## config.mk

```make
export PLATFORM = asap7
export DESIGN_NAME = cmul_sched
export DESIGN_NICKNAME = d
export VERILOG_FILES = /design/src/rtl/cmul_pkg.sv /design/src/rtl/cmul_sched_rr_arbiter.sv /design/src/rtl/cmul_sched.sv
export SDC_FILE = /design/constraint.sdc
export NUM_CORES = 1
export LEC_CHECK = 0
export CORE_MARGIN = 1
export CORE_UTILIZATION = 64
export CORNER = BC
export DETAILED_ROUTE_END_ITERATION = 10
export DONT_BUFFER_PORTS = 1
export PLACE_DENSITY = 0.82
export SETUP_SLACK_MARGIN = 40.0
export SKIP_CTS_REPAIR_TIMING = 1
export SYNTH_ARGS = -nofsm -noshare
export SYNTH_HDL_FRONTEND = slang
export SYNTH_SLANG_ARGS = --single-unit
```

## constraint.sdc

```tcl
# times in ps, capacitances in fF
create_clock -name clk -period 310 [get_ports clk]
set_clock_uncertainty 20 [all_clocks]
set_input_delay 46.5 -clock clk [delete_from_list [all_inputs] [get_ports clk]]
set_output_delay 46.5 -clock clk [all_outputs]
set_load 1 [all_outputs]
```

## src/rtl/cmul_pkg.sv

```systemverilog
// cmul_pkg: shared widths, response entry type and saturating-increment helper
// for the cmul_sched constant-multiplier scheduler.
// N and NREQ here are the configuration point for the whole block.
package cmul_pkg;
    localparam int N      = 4;
    localparam int NREQ   = 4;
    localparam int W      = 2**N;
    localparam int ID_W   = $clog2(NREQ);
    localparam int STAT_W = 16;

    typedef struct packed {
        logic [ID_W-1:0] id;
        logic [W-1:0]    data;
    } rsp_t;

    function automatic logic [STAT_W-1:0] sat_inc(input logic [STAT_W-1:0] v);
        return (&v) ? v : v + 1'b1;
    endfunction
endpackage

```

## src/rtl/cmul_sched_rr_arbiter.sv

```systemverilog
// rr_arbiter: round-robin grant over NREQ requesters; owns the priority pointer.
// Ports: clk, rst (sync, active-high); req_i request vector; en_i grant enable;
//        gnt_o one-hot grant; idx_o encoded grant index; any_o grant issued.
module rr_arbiter
    import cmul_pkg::*;
(
    input  logic            clk,
    input  logic            rst,
    input  logic [NREQ-1:0] req_i,
    input  logic            en_i,
    output logic [NREQ-1:0] gnt_o,
    output logic [ID_W-1:0] idx_o,
    output logic            any_o
);
    logic [ID_W-1:0] ptr_q, ptr_d, j;

    // Scan from the farthest offset down so the one nearest ptr wins last.
    always_comb begin
        gnt_o = '0;
        idx_o = '0;
        any_o = 1'b0;
        j     = '0;
        for (int k = NREQ - 1; k >= 0; k--) begin
            j = ID_W'((int'(ptr_q) + k) % NREQ);
            if (en_i && req_i[j]) begin
                any_o = 1'b1;
                idx_o = j;
            end
        end
        gnt_o[idx_o] = any_o;
        ptr_d = !any_o ? ptr_q : (idx_o == ID_W'(NREQ - 1)) ? '0 : idx_o + 1'b1;
    end

    always_ff @(posedge clk) begin
        if (rst) ptr_q <= '0;
        else     ptr_q <= ptr_d;
    end
endmodule

```

## src/rtl/cmul_sched.sv

```systemverilog
// cmul_sched: round-robin scheduler sharing one LAT-deep constant multiplier
// among NREQ requesters, with a credit-protected output FIFO.
// Ports: clk, rst (sync, active-high); req_valid/req_data/req_ready requester
//        side; mul_a/mul_result multiplier side; rsp_valid/rsp_id/rsp_data/
//        rsp_ready consumer side.
// Optional: CMUL_SCHED_STATS_EN adds stat_issued (per-requester grant counters)
//        and stat_stall (cycles with a request blocked by lack of credit).
module cmul_sched
    import cmul_pkg::*;
#(
    parameter int LAT    = 2,
    parameter int FDEPTH = 4
) (
    input  logic              clk,
    input  logic              rst,
    input  logic [NREQ-1:0]   req_valid,
    input  logic [NREQ*W-1:0] req_data,
    output logic [NREQ-1:0]   req_ready,
    output logic [W-1:0]      mul_a,
    input  logic [W-1:0]      mul_result,
    output logic              rsp_valid,
    output logic [ID_W-1:0]   rsp_id,
    output logic [W-1:0]      rsp_data,
    input  logic              rsp_ready
`ifdef CMUL_SCHED_STATS_EN
    ,
    output logic [STAT_W*NREQ-1:0] stat_issued,
    output logic [STAT_W-1:0]      stat_stall
`endif
);
    localparam int PW = $clog2(FDEPTH);
    localparam int CW = $clog2(FDEPTH + 1);

    logic [LAT-1:0]  v_q;
    logic [ID_W-1:0] id_q [LAT];
    rsp_t            mem_q [FDEPTH];
    logic [PW-1:0]   wr_q, rd_q, hidx;
    logic [CW-1:0]   cnt_q;
    logic [ID_W-1:0] gidx;
    logic            credit, issue, push, pop;
    int              inflight;
    rsp_t            head;

    function automatic logic [PW-1:0] nxt(input logic [PW-1:0] p);
        return (p == PW'(FDEPTH - 1)) ? '0 : p + 1'b1;
    endfunction

    function automatic logic [PW-1:0] prv(input logic [PW-1:0] p);
        return (p == '0) ? PW'(FDEPTH - 1) : p - 1'b1;
    endfunction

    always_comb begin
        inflight = 0;
        for (int k = 0; k < LAT; k++) inflight += int'(v_q[k]);
    end

    // Every in-flight result is guaranteed a FIFO slot; a same-cycle pop is not counted.
    assign credit = (inflight + int'(cnt_q)) < FDEPTH;

    rr_arbiter u_arb (
        .clk   (clk),
        .rst   (rst),
        .req_i (req_valid),
        .en_i  (credit),
        .gnt_o (req_ready),
        .idx_o (gidx),
        .any_o (issue)
    );

    assign mul_a     = issue ? req_data[gidx*W +: W] : '0;
    assign push      = v_q[LAT-1];
    assign rsp_valid = cnt_q != '0;
    assign pop       = rsp_valid && rsp_ready;

    // When empty, the slot just behind rd still holds the last popped entry.
    assign hidx     = rsp_valid ? rd_q : prv(rd_q);
    assign head     = mem_q[hidx];
    assign rsp_id   = head.id;
    assign rsp_data = head.data;

    always_ff @(posedge clk) begin
        if (rst) begin
            v_q   <= '0;
            wr_q  <= '0;
            rd_q  <= '0;
            cnt_q <= '0;
            for (int k = 0; k < LAT; k++) id_q[k] <= '0;
            for (int k = 0; k < FDEPTH; k++) mem_q[k] <= '0;
        end else begin
            v_q[0]  <= issue;
            id_q[0] <= gidx;
            for (int k = 1; k < LAT; k++) begin
                v_q[k]  <= v_q[k-1];
                id_q[k] <= id_q[k-1];
            end
            if (push) begin
                mem_q[wr_q] <= '{id: id_q[LAT-1], data: mul_result};
                wr_q        <= nxt(wr_q);
            end
            if (pop) rd_q <= nxt(rd_q);
            cnt_q <= cnt_q + CW'(push) - CW'(pop);
        end
    end

`ifdef CMUL_SCHED_STATS_EN
    logic [STAT_W-1:0] iss_q [NREQ];
    logic [STAT_W-1:0] stall_q;

    always_ff @(posedge clk) begin
        if (rst) begin
            stall_q <= '0;
            for (int k = 0; k < NREQ; k++) iss_q[k] <= '0;
        end else begin
            if (issue) iss_q[gidx] <= sat_inc(iss_q[gidx]);
            if (|req_valid && !credit) stall_q <= sat_inc(stall_q);
        end
    end

    for (genvar i = 0; i < NREQ; i++) begin : g_stat
        assign stat_issued[i*STAT_W +: STAT_W] = iss_q[i];
    end
    assign stat_stall = stall_q;
`endif
endmodule

```

==> metrics.md, run 1 <==
| Metric | Value |
|---|---|
| Critical Path RT | `244 ps` |
| Min-delay worst type | `in -> reg` |
| Chip height | `12.81 um` |
| CTS buffer count | `9` |
| Combinational share of power | `63.7%` |
| Share of layout cells above drive strength 1 | `34.73%` |
| Number of remaining DRC errors | `0` |
| CTS Sinks | `87` |
| #FFs+latches synth | `87` |
| Crit-path max FO | `13` |
| Clock slew at reported path FFs | `21 ps` |
| Core area | `113.2 um^2` |
| RSZ-0062 raised after global routing | `true` |
| Maximum clock rate | `3.051 GHz` |
| CTS root buf | `BUFx4` |
| Run status | `finished with violations` |
| Yosys top cell area share | `33.92%` |
| CP arrival | `261 ps` |
| Antenna viol nets, final | `0` |
| Syn nets | `682` |
| Largest cells by area after synthesis | `DFFHQNx1 34%, OAI21x1 8.3%, OA21x2 7.2%` |
| Seq/Total Area, Yosys | `33.92%` |
| Synth cell types | `30` |
| Placed inst area | `74.78 um^2` |
| P_sw | `985.7 uW` |
| Final hold viol count | `0` |
| Final max-slew violation count | `0` |
| Worst setup EP type | `output port` |
| Die area | `164.1 um^2` |
| Most area-hungry cell type in the Yosys netlist | `DFFHQNx1` |
| Sum of net half-perimeters after detailed placement | `1045 um` |
| Overall power | `2.500 mW` |
| Max cap viols | `0` |
| P_int | `1.514 mW` |
| Yosys warns | `1` |
| TritonCTS clock tree | `built` |
| VDD IR max | `0.01170 V` |
| # IOs | `126` |
| Worst Tran Pin Value | `99.18 ps` |
| Seq pwr share | `21.2%` |
| FP Rows | `39` |
| Largest net degree at the start of global routing | `54` |
| Routed vias | `5699` |
| Final #Nets | `728` |
| Tmin final | `327.8 ps` |
| Most used DFF post-synth | `DFFHQNx1` |
| Net Sw Frac | `39.43%` |
| Dpl cells | `633` |
| CP Cell Sequence | `NAND2x1 > OA21x2 > AND4x1 > AO32x2 > BUFx10 > AND4x1 > OA31x2` |
| Final worst slack | `-17.78 ps` |
| Total Routing Usage GR | `10.74%` |
| Pleak | `54.10 nW` |
| Initial core utilization | `66.10%` |
| Antenna cells | `0` |
| PD cells | `29630 mW/mm^2` |
| Layout Cells excl Fill | `723` |
| CP Class | `reg -> out` |
| Failing checks | `setup timing` |
| Vias in the first global route | `4876` |
| Worst-case clock buffer depth | `2` |
| Synthesized cell area | `74.80 um^2` |
| Vias per inst | `7.882` |
| Mapped Cells | `594` |
| Slowest cell delay on critical path | `57 ps` |
| Mapped Avg Cell Area | `0.1259 um^2` |
| GRT Residual Overflow | `0` |
| PortBufs | `0` |
| First-pass GRT wire length | `2290 um` |
| GPL Wtd Cong | `0.5780` |
| Drt pass-1 iters | `4` |
| Crit start category | `flop` |
| CP max stage cell | `DFFHQNx2` |
| Final number of setup-violating endpoints | `20` |
| Final wirelength | `1639 um` |
| Clock share of power | `15.1%` |
| Die Span X | `12.81 um` |
| Slew margin rel. | `69.01%` |
| Design Area, Final | `84.36 um^2` |
| Syn-to-layout area delta | `12.79%` |
| H-tree depth | `3` |
| Final Cycle Share | `105.7%` |
| Cell mode on critical path | `AND4x1` |
| Clock latency on the worst-skew pair | `48 ps` |
| Share of synthesized registers carrying an async set or reset | `0%` |
| DRT iter0 DRCs | `122` |
| Post-DR wirelength/cell | `2.267 um` |
==> final timing paths <==
path | start | endpoint | slack (ps) | cells past startpoint
worst max-delay path | u_arb.ptr_q[1] | mul_a[10] | -18 | 7
worst min-delay path | rsp_ready | rd_q[0] | 4 | 4
worst max register to register | u_arb.ptr_q[1] | u_arb.ptr_q[1] | 65 | 7
worst min register to register | id_q[0][0] | id_q[0][2] | 12 | 1
==> cell families after synthesis <==
group / after synthesis / share of synthesized area (%)
AO/OA/AOI/OAI: 223 / 35.59
XOR/XNOR: 9 / 1.930
adder cells (fa/ha/maj): 2 / 0.4483
buffers and inverters: 123 / 9.786
flip-flops: 87 / 33.92
AND/OR/NAND/NOR: 150 / 18.32
==> worst max-delay path: cells and delay by family, from the launching register on <==
kind	cells	cell delay, ps
AO/OA/AOI/OAI	3	70
buffers and inverters	1	25
flip-flops	1	57
AND/OR/NAND/NOR	3	58
==> metal layers <==
metal	wire length, um	share of wire, %	global-route usage (%)
M7	0	0	0
M6	0	0	0
M5	76	4.6	4.389
M4	241	15	5.732
M3	796	49	21.28
M2	524	32	21.32
==> stage by stage <==
step	worst slack, ps	utilization, %	TNS, ps	hold WS [ps]
after floorplan	41.53	-	0	12.84
after global placement	24.65	66.09	0	12.78
after detailed placement	19.08	66.09	0	13.11
after CTS	-34.97	68.46	-921.8	-24.70
after global routing	-25.44	74.55	-448.4	2.676
final	-17.78	74.55	-277.4	3.548
==> cells in the mapped netlist, types with 2 or more instances <==
| master | count |
|---|---|
| AOI22x1 | 16 |
| OA211x2 | 19 |
| AO32x1 | 2 |
| OA31x2 | 17 |
| AND2x2 | 9 |
| AO21x1 | 41 |
| AO22x1 | 18 |
| BUFx3 | 4 |
| INVx1 | 67 |
| XOR2x2 | 4 |
| OR2x2 | 3 |
| NOR2x1 | 9 |
| XNOR2x2 | 5 |
| OR3x1 | 26 |
| AND3x1 | 26 |
| NAND2x1 | 40 |
| AOI21x1 | 3 |
| OAI21x1 | 53 |
| OA21x2 | 53 |
| BUFx6f | 3 |
| DFFHQNx1 | 87 |
| BUFx2 | 47 |
| AND4x1 | 33 |
| OR4x1 | 3 |
==> registers in the layout, indices dropped and copies added (netlist names) <==
name,count
v_q,2
id_q,4
wr_q,2
rd_q,2
cnt_q,3
mem_q,72
u_arb.ptr_q,2
==> power by group through the flow <==
stage	clock (mW)	sequential [mW]	combinational (mW)
floorplan	0	0.538	1.28
global placement	0	0.542	1.35
CTS	0.379	0.526	1.37
global route	0.391	0.531	1.65
detailed placement	0	0.543	1.37
finish	0.378	0.529	1.59
==> layout make-up <==
class	count	area, um^2
repair buffers	87	7.990
multi-input cells	387	42.97
clock buffers	15	2.610
inverters	68	3.033
clock inverters	1	0.07290
flip-flops and latches	87	25.41
well taps	78	2.274
fillers	547	28.80
==> layout by cell type, fill, tap and decap left out, types with 5 or more instances in the layout <==
| cell | n |
|---|---|
| DFFHQNx1 | 84 |
| INVx1 | 67 |
| OA21x2 | 53 |
| OAI21x1 | 53 |
| BUFx2 | 52 |
| AO21x1 | 41 |
| NAND2x1 | 39 |
| AND4x1 | 33 |
| OR3x1 | 26 |
| AND3x1 | 25 |
| BUFx3 | 20 |
| OA211x2 | 19 |
| AO22x1 | 18 |
| OA31x2 | 17 |
| AOI22x1 | 16 |
| AND2x2 | 9 |
| BUFx4 | 9 |
| BUFx6f | 9 |
| NOR2x1 | 8 |
| XNOR2x2 | 5 |
No activity file was read; power rests on OpenSTA's default activity.
==> run 2: changes to the inputs <==
PLACE_DENSITY = 0.83   (was 0.82)
clock period = 350 ps   (was 310 ps; I/O delays follow)
==> metrics.md, run 2 (synthesized netlist as in run 1, its figures left out) <==
| Metric | Value |
|---|---|
| Worst-case clock buffer depth | `2` |
| Maximum clock rate | `2.949 GHz` |
| GRT Residual Overflow | `0` |
| Final worst slack | `10.85 ps` |
| Total Routing Usage GR | `10.52%` |
| FP Rows | `39` |
| Sum of net half-perimeters after detailed placement | `1017 um` |
| Hold depth | `2` |
| Worst setup EP type | `output port` |
| Final #Nets | `732` |
| CTS buffer count | `9` |
| Critical Path RT | `278 ps` |
| First-pass GRT wire length | `2270 um` |
| Top sig layer | `M6` |
| RSZ-0062 raised after global routing | `true` |
| Final max-slew violation count | `0` |
| Die area | `164.1 um^2` |
| Syn-to-layout area delta | `13.63%` |
| CP arrival | `267 ps` |
| Pleak | `54.57 nW` |
| # IOs | `126` |
| Final hold viol count | `0` |
| H-tree depth | `3` |
| Setup WS pre-CTS | `44.74 ps` |
| Final Cycle Share | `96.90%` |
| Number of remaining DRC errors | `0` |
| Top Registers | `mem_q x72, id_q x4, cnt_q x3` |
| Share of layout cells above drive strength 1 | `35.29%` |
| WL M4 | `229 um` |
| Clock latency on the worst-skew pair | `48 ps` |
| Antenna cells | `0` |
| PortBufs | `0` |
| Crit-path max FO | `8` |
| DRT M2 WL | `545 um` |
| Register with the most flip-flops | `mem_q` |
| Run status | `finished clean` |
| Post-DR wirelength/cell | `2.238 um` |
| CP Class | `reg -> out` |
| CP Cell Sequence | `NAND2x1 > OA21x2 > AND4x1 > AO32x2 > BUFx2 > AND4x1 > OA31x2` |
| CP max stage cell | `DFFHQNx2` |
| Vias per inst | `7.948` |
| Slew margin rel. | `47.66%` |
| Cell mode on critical path | `AND4x1` |
| Slowest cell delay on critical path | `58 ps` |
| Clock slew at reported path FFs | `20 ps` |
| CTS Sinks | `87` |
| Die Span X | `12.81 um` |
| TritonCTS clock tree | `built` |
| Setup TNS | `0 ps` |
| Worst path depth | `7` |
| Most common cell after layout, fill and taps aside | `DFFHQNx1` |
| Final wirelength | `1627 um` |
| Crit path buffers/inverters | `1` |
| GPL Wtd Cong | `0.5685` |
| FILL cells | `499` |
| CP top delay family | `compound AO/OA/AOI/OAI gates` |
| Initial core utilization | `66.10%` |
| Largest register FFs | `72` |
| Core area | `113.2 um^2` |
| R2r worst-path depth | `10` |
| Drt pass-1 iters | `4` |
| Vias in the first global route | `4764` |
| Routed vias | `5778` |
| Final number of setup-violating endpoints | `0` |
| Antenna viol nets, final | `0` |
| Worst Tran Pin Value | `167.5 ps` |
| Tmin final | `339.1 ps` |
| VDD IR max | `0.01466 V` |
| Core Util, Final | `75.11%` |
| Chip height | `12.81 um` |
| PD cells | `26960 mW/mm^2` |
| CTS root buf | `BUFx4` |
| DRT iter0 DRCs | `173` |
| Max cap viols | `0` |
| Overall power | `2.292 mW` |
| Min-delay worst type | `in -> reg` |
| Crit start category | `flop` |
| Commonest non-fill, non-tap cells in the layout | `83 x DFFHQNx1, 66 x INVx1, 53 x OA21x2, 53 x OAI21x1, 52 x BUFx2` |
| Largest net degree at the start of global routing | `54` |
| M3 routed WL | `779 um` |
## run 2: area by class of cell
| cell class | instances | area [um^2] | share of cell area [%] |
|---|---|---|---|
| Inverter | 68 | 3.018 | 3.551 |
| Sequential cell | 87 | 25.43 | 29.92 |
| Clock inverter | 3 | 0.2479 | 0.2916 |
| Tap cell | 78 | 2.274 | 2.676 |
| Timing Repair Buffer | 90 | 9.098 | 10.71 |
| Clock buffer | 13 | 1.779 | 2.093 |
| Multi-Input combinational cell | 388 | 43.14 | 50.76 |
## run 2: worst reg2reg max path: stages (launching register included)
cell and delay [ps]:
DFFHQNx1 48, AND3x4 27, BUFx3 14, BUFx6f 13, OR3x1 28, OA21x2 19
NOR2x1 11, FAx1 16, XNOR2x2 25, XNOR2x2 21, AND2x2 14
## run 2: per-layer routing
metal / up-vias / GRT usage, %
M4: 77 / 5.489
M1: 2185 / -
M7: - / 0
M2: 3062 / 22.74
M6: 0 / 0
M5: 6 / 3.938
M3: 448 / 19.71
## run 2: where the power goes
group / switching (mW) / internal, mW / total, mW
registers: 0.0369 / 0.433 / 0.470
clock network: 0.134 / 0.134 / 0.268
logic: 0.732 / 0.822 / 1.55
total: 0.902 / 1.39 / 2.29
## run 2: final timing paths
| path | from | end | slack [ps] |
|---|---|---|---|
| setup / recovery | u_arb.ptr_q[1] | mul_a[0] | 11 |
| hold / removal | mul_result[10] | mem_q[1][10] | 2 |
| setup reg to reg | cnt_q[0] | cnt_q[2] | 89 |
| hold reg to reg | id_q[0][0] | id_q[0][2] | 13 |
## run 2: stage by stage
stage / std cells / instance area [um^2] / hold slack [ps]
after floorplan: 594 / 74.80 / 12.84
after global placement: 630 / 74.17 / 12.96
after detailed placement: 630 / 74.17 / 12.97
after CTS: 646 / 76.20 / -17.72
after global routing: 727 / 84.99 / 0.3887
final: 727 / 84.99 / 2.305
==> run 3: changes to the inputs <==
ABC_AREA = 1   (was default)
CTS_CLUSTER_SIZE = 14   (was default)
==> metrics.md, run 3 <==
| Metric | Value |
|---|---|
| Most area-hungry cell type in the Yosys netlist | `DFFHQNx1` |
| Crit start category | `flop` |
| Most frequent cell after synthesis | `INVx1` |
| #FFs+latches synth | `87` |
| Commonest non-fill, non-tap cells in the layout | `155 x INVx1, 84 x DFFHQNx1, 74 x AO21x1` |
| # IOs | `126` |
| Clock latency on the worst-skew pair | `49 ps` |
| Min-delay src | `rst` |
| GRT Residual Overflow | `0` |
| TritonCTS clock tree | `built` |
| Area of the multi-input gates | `40.24 um^2` |
| Final wirelength | `1563 um` |
| Commonest cells in the netlist | `158 x INVx1, 87 x DFFHQNx1, 74 x AO21x1` |
| Maximum clock rate | `2.801 GHz` |
| CTS root buf | `BUFx4` |
| FP Rows | `39` |
| PortBufs | `0` |
| Syn-to-layout area delta | `13.35%` |
| Core area | `113.2 um^2` |
| Vias in the first global route | `4968` |
| Final max-slew violation count | `0` |
| Slew margin rel. | `71.46%` |
| GPL Wtd Cong | `0.5728` |
| Die area | `164.0 um^2` |
| Mapped Avg Cell Area | `0.1137 um^2` |
| Setup WS pre-CTS | `26.72 ps` |
| H-tree depth | `3` |
| CTS Sinks | `87` |
| Mapped Cells | `657` |
| Crit-path max FO | `10` |
| Final number of setup-violating endpoints | `18` |
| Yosys warns | `1` |
| Antenna cells | `0` |
| First-pass GRT wire length | `2274 um` |
| Critical Path RT | `278 ps` |
| Worst Tran Pin Value | `91.31 ps` |
| Tmin final | `357.1 ps` |
| Final worst slack | `-7.061 ps` |
| Final hold viol count | `0` |
| Yosys top cell area share | `33.95%` |
| Most used DFF post-synth | `DFFHQNx1` |
| Initial core utilization | `66.04%` |
| Drt pass-1 iters | `3` |
| Syn nets | `745` |
| R2r startpoint | `u_arb.ptr_q[0]` |
| Vias per inst | `6.956` |
| Cell mode on critical path | `NAND2x1` |
| DRT iter0 DRCs | `85` |
| Final Cycle Share | `102.0%` |
| Most common cell after layout, fill and taps aside | `INVx1` |
| Antenna viol nets, final | `0` |
| Synthesized cell area | `74.72 um^2` |
| Max cap viols | `0` |
| Sum of net half-perimeters after detailed placement | `1014 um` |
| Die Span X | `12.81 um` |
| CP Cell Sequence | `INVx3 > NAND2x1 > NAND2x1 > NAND2x1 > NAND2x1 > OAI21x1 > NAND2x2 > OAI21x1 > BUFx12 > NOR2x1 > OAI21x1 > AOI21x1` |
| Run status | `finished with violations` |
| Total Routing Usage GR | `10.50%` |
| Clock slew at reported path FFs | `23 ps` |
| CP Class | `reg -> out` |
| Register with the most flip-flops | `mem_q` |
| Dpl cells | `711` |
| Worst setup EP type | `output port` |
| Largest net degree at the start of global routing | `38` |
| Synth cell types | `24` |
| Chip height | `12.81 um` |
| Number of remaining DRC errors | `0` |
| Slowest cell delay on critical path | `59 ps` |
| Layout Cells excl Fill | `792` |
| Min-delay worst type | `in -> reg` |
| CP max stage cell | `DFFHQNx2` |
| CP arrival | `285 ps` |
| Post-DR wirelength/cell | `1.973 um` |
| FILL cells | `534` |
| Register Area | `25.41 um^2` |
| Largest cells by area after synthesis | `DFFHQNx1 34%, AO22x1 13%, AOI21x1 9.4%` |
| Failing checks | `setup timing` |
| Share of layout cells above drive strength 1 | `18.91%` |
| Share of synthesized registers carrying an async set or reset | `0%` |
| CTS buffer count | `9` |
| Worst-case clock buffer depth | `2` |
| Final #Nets | `797` |
| Top Registers | `mem_q x72, id_q x4, cnt_q x3` |
| Largest register FFs | `72` |
| Routed vias | `5509` |
| RSZ-0062 raised after global routing | `true` |
| Seq/Total Area, Yosys | `33.95%` |
| Worst setup path startpoint | `u_arb.ptr_q[0]` |
==> run 3: layout make-up <==
class / instances / share of cell area (%)
Clock buffer: 11 / 2.117
Timing Repair inverter: 1 / 0.1033
Tap cell: 78 / 2.685
Clock inverter: 5 / 0.6197
Multi-Input combinational cell: 373 / 47.51
Sequential cell: 87 / 30.01
Timing Repair Buffer: 75 / 8.349
Inverter: 162 / 8.607
==> run 3: cells by family (layout without fill, tap and decap cells) <==
| group | Yosys count | count (layout) | share of synthesized area (%) |
|---|---|---|---|
| xor gates and xnor gates | 4 | 4 | 0.8585 |
| DFF | 87 | 87 | 33.95 |
| AOI/OAI and AO/OA | 257 | 257 | 38.54 |
| adders and majority gates | 1 | 1 | 0.2732 |
| buffers and inverters | 197 | 254 | 13.29 |
| and+or+nand+nor | 111 | 111 | 13.09 |
==> run 3: worst paths after layout <==
kind | slack (ps) | end | depth (start not counted)
setup / recovery | -7 | mul_a[6] | 12
hold / removal | 0.3 | u_arb.ptr_q[0] | 2
setup reg to reg | 85 | u_arb.ptr_q[1] | 10
hold reg to reg | 13 | id_q[0][3] | 1
==> run 3: critical path, delay by kind of cell (launching register included) <==
| kind | cells | cell delay [ps] |
|---|---|---|
| simple gates | 6 | 76 |
| flops | 1 | 59 |
| compound gates | 4 | 50 |
| buf+inv | 2 | 43 |
==> run 3: layer usage <==
metal	track usage, %	routed length, um	up-vias
M7	0	0	-
M4	6.340	209	64
M1	-	-	2218
M5	2.508	43	0
M2	21.05	523	2868
M6	0	0	0
M3	21.43	786	359
==> run 3: metrics by stage <==
| step | area, um^2 | utilization [%] | hold slack, ps | TNS (ps) |
|---|---|---|---|---|
| after global routing | 84.70 | 74.85 | -0.1874 | -270.7 |
| after detailed placement | 75.42 | 66.65 | 13.08 | 0 |
| after floorplan | 74.72 | - | 12.84 | 0 |
| after global placement | 75.42 | 66.65 | 12.70 | 0 |
| after CTS | 77.74 | 68.70 | -24.71 | -455.5 |
| final | 84.70 | 74.85 | 0.3248 | -91.79 |
Power of run 3 is not shown: default switching activity piles up to over one toggle a cycle in this logic, so the estimate is an artifact.
